==> config.mk <==
export PLATFORM = ihp-sg13g2
export DESIGN_NAME = adder
export DESIGN_NICKNAME = d
export VERILOG_FILES = /design/src/rtl/adder.sv
export SDC_FILE = /design/constraint.sdc
export NUM_CORES = 1
export LEC_CHECK = 0
export BUFFER_PORTS_ARGS = -buffer_cell sg13g2_buf_2
export CORE_AREA = 25 25 88 91
export CTS_BUF_LIST = sg13g2_buf_8
export DETAILED_ROUTE_END_ITERATION = 12
export DIE_AREA = 0 0 113 116
export GPL_ROUTABILITY_DRIVEN = 0
export PLACE_DENSITY = 0.3
export RECOVER_POWER = 25
export SYNTH_ARGS = -nofsm -noshare
export SYNTH_HDL_FRONTEND = slang
export SYNTH_SLANG_ARGS = --single-unit
==> constraint.sdc <==
create_clock -name clk -period 2 [get_ports clk]
set_input_delay 0.4 -clock clk [delete_from_list [all_inputs] [get_ports clk]]
set_output_delay 0.4 -clock clk [all_outputs]
set_load 0.01 [all_outputs]
==> src/rtl/adder.sv <==
// Unsigned n-bit ripple-carry adder with a registered (n+1)-bit sum.
// The carry-out is the MSB of final_sum. The sum appears one clock after the operands.
module adder #(
  parameter int n = 4
) (
  input  logic         clk,
  input  logic         rst,
  input  logic [n-1:0] augend,
  input  logic [n-1:0] addend,
  output logic [n:0]   final_sum
);

  logic [n:0]   c;
  logic [n-1:0] s;
  logic [n-1:0] p;

  assign c[0] = 1'b0;

  // Ripple chain: stage i propagates a carry when exactly one operand bit is set
  for (genvar i = 0; i < n; i++) begin : g_fa
    assign p[i]   = augend[i] ^ addend[i];
    assign s[i]   = p[i] ^ c[i];
    assign c[i+1] = (augend[i] & addend[i]) | (c[i] & p[i]);
  end

  // Stage boundary: output register, no enable
  always_ff @(posedge clk) begin
    if (rst) final_sum <= '0;
    else     final_sum <= {c[n], s};
  end

endmodule

==> impl_metrics.json <==
{
  "detail_route.drc_violations": 0,
  "initial_utilization_pct": 12.13,
  "floorplan.die_area_um2": 13110,
  "root_buffer": "sg13g2_buf_8",
  "final_critical_delay_including_setup_and_external_delays_ns": 0.9613,
  "yosysWarningCount": 1,
  "post_synth_inst_count": 29,
  "fin_tns_setup_ns": 0,
  "holdPathEnd": "final_sum[4]",
  "dp.cells": 47,
  "nets": 62,
  "proportion_of_layout_cells_with_a_drive_suffix_above_1_pct": 31.37,
  "fp.coreArea_um2": 4010,
  "maxCapViolations": 0,
  "yosysSeqAreaShare_pct": 50.38,
  "via_density": 4.392,
  "synthToLayoutAreaGrowth_pct": 47.02,
  "slowest_delay_ns": 0.17,
  "worstHoldPathType": "in2reg",
  "worst_path_dominant_cell_family": "compound AO/OA/AOI/OAI gates",
  "holdWs_ns": 0.4353,
  "cts_sinks": 5,
  "detailroute.via_count": 224,
  "detailedRoute.firstIterationViolations": 14,
  "final_cells": 51,
  "cts_tree": "done",
  "run_status": "complete, no violations",
  "chipWidth_um": 113,
  "regs_by_ff_count": "final_sum (5)",
  "groute.usage.overall_pct": 1.339,
  "synth_common_cells": "sg13g2_dfrbpq_1, sg13g2_nor2_1, sg13g2_xnor2_1",
  "synth_cell_type_count": 14,
  "crit_buf_inv": 1,
  "final_antenna_diode_count": 0,
  "post_cts_resize_count": 0,
  "ys_seq_elements": 5,
  "grt_pass1_vias": 262,
  "hold_buffers": 0,
  "drt_pass1_iterations": 2,
  "grt_start_max_net_pins": 6,
  "n_tap_cell": 0,
  "hold_path_depth": 2,
  "worstPathCellList": "buf_1 > a22oi_1 > o21ai_1 > a21oi_1 > nor3_2",
  "netlist.area_leader.share_pct": 50.38,
  "worst_setup_end_kind": "flop",
  "floorplan.die.height_um": 116,
  "remaining_antenna_violation_count_after_routing": 0,
  "cts_buffer_depth": 2,
  "critical_path_peak_fanout": 3,
  "cp.arrival_ns": 0.96,
  "path_class": "in2reg",
  "mapped_area_um2": 486.3,
  "slew_violations": 0,
  "cts_inserted_buffers": 3,
  "crit_slowest_cell": "sg13g2_o21ai_1",
  "routedWlPerCell_um": 21.33,
  "grt_overflow": 0,
  "hold_start": "rst",
  "timing_hold_violations_final": 0,
  "port_buffer_count": 14,
  "io_pins": 15,
  "flip_flop_count_of_the_largest_register_all_copies_and_words_added": 5,
  "synth.area.top_cells": "sg13g2_dfrbpq_1, sg13g2_xnor2_1, sg13g2_nor2_1",
  "worst-slew-pin-transition_ns": 0.1594,
  "setup_ws_ns": 1.039,
  "timing.max_slew.rel_slack_pct": 93.64,
  "grt_pass1_wl_mm": 1.620,
  "preCtsSetupSlack_ns": 0.9334,
  "vdd_ir_drop_max_mv": 0.1443,
  "power.density_nw_per_um2": 461.1,
  "cp_data_required_time_ns": 1.99,
  "routed_wirelength_mm": 1.088,
  "leakage_nw": 205.7,
  "post_route_fraction_of_the_period_consumed_by_the_critical_path_pct": 48.07,
  "clkSlewWorstSetupHoldPaths_ns": 0.02,
  "cts_setup_buffers": 0,
  "startpoint_type": "input port",
  "cts_max_level": 1,
  "ys_dominant_reg_cell": "sg13g2_dfrbpq_1",
  "antenna_found_initial": 0,
  "netlist.top_cell.by_area": "sg13g2_dfrbpq_1",
  "setup_viol": 0,
  "synth_area_per_cell_um2": 16.77,
  "reg_with_most_ffs": "final_sum",
  "fmax_ghz": 1.040,
  "placementRows": 17,
  "grt_setup_unrepaired": "no",
  "drv_fanout": 0
}
[placed cells by master, fill, tap and decap left out, drive strengths merged]
cell type	n
o21ai	1
and2	1
a21oi	2
dfrbpq	5
xnor2	4
inv	1
nand2	3
nor3	1
and3	1
buf	17
or2	2
nand3	1
nor2	5
tiehi	5
a22oi	1
xor2	1
[cell families (layout without fill, tap and decap cells)]
family | count (synthesis) | after routing | synth area share, %
compound gates | 4 | 4 | 7.829
xor+xnor | 5 | 5 | 14.93
other cells | 1 | 5 | 1.493
simple gates | 14 | 14 | 25.38
flops | 5 | 5 | 50.38
buf+inv | 0 | 18 | 0
[how the worst max path moves through the flow]
stage	startpoint	end	slack, ns	cells after the start
finish	addend[0]	final_sum[3]	1.04	5
global route	addend[0]	final_sum[4]	0.94	5
detailed placement	addend[0]	final_sum[4]	0.93	5
global placement	addend[0]	final_sum[4]	0.95	5
CTS	addend[0]	final_sum[4]	1.06	5
floorplan	addend[0]	final_sum[3]	1.09	4
[stage by stage]
stage	area [um^2]	util [%]	power [W]
floorplan	515.3	-	0.0001665
global placement	642.3	16.02	0.0001852
detailed placement	642.3	16.02	0.0001850
CTS	718.5	17.92	0.0003329
global route	714.9	17.83	0.0003422
finish	714.9	17.83	0.0003296
[final cells by class]
type,count,area (um^2)
fillers,307,3295
flip-flops and latches,5,244.9
multi-input cells,23,234.1
repair buffers,14,123.4
clock buffers,3,70.76
tie cells,5,36.29
clock inverters,1,5.443
[report_power, final]
group / total [W] / switching [W] / internal [W]
combinational: 0.0000354 / 0.0000177 / 0.0000176
clock: 0.000147 / 0.0000353 / 0.000111
sequential: 0.000147 / 0.00000112 / 0.000146
total: 0.000330 / 0.0000542 / 0.000275
[routing by layer]
layer | vias to the layer above | wire length (um) | track usage (%)
Metal1 | 138 | - | -
Metal5 | - | 0 | 0
Metal3 | 0 | 497 | 2.212
Metal4 | 0 | 0 | 0
Metal2 | 86 | 591 | 3.235
No activity file was read; power rests on OpenSTA's default activity.
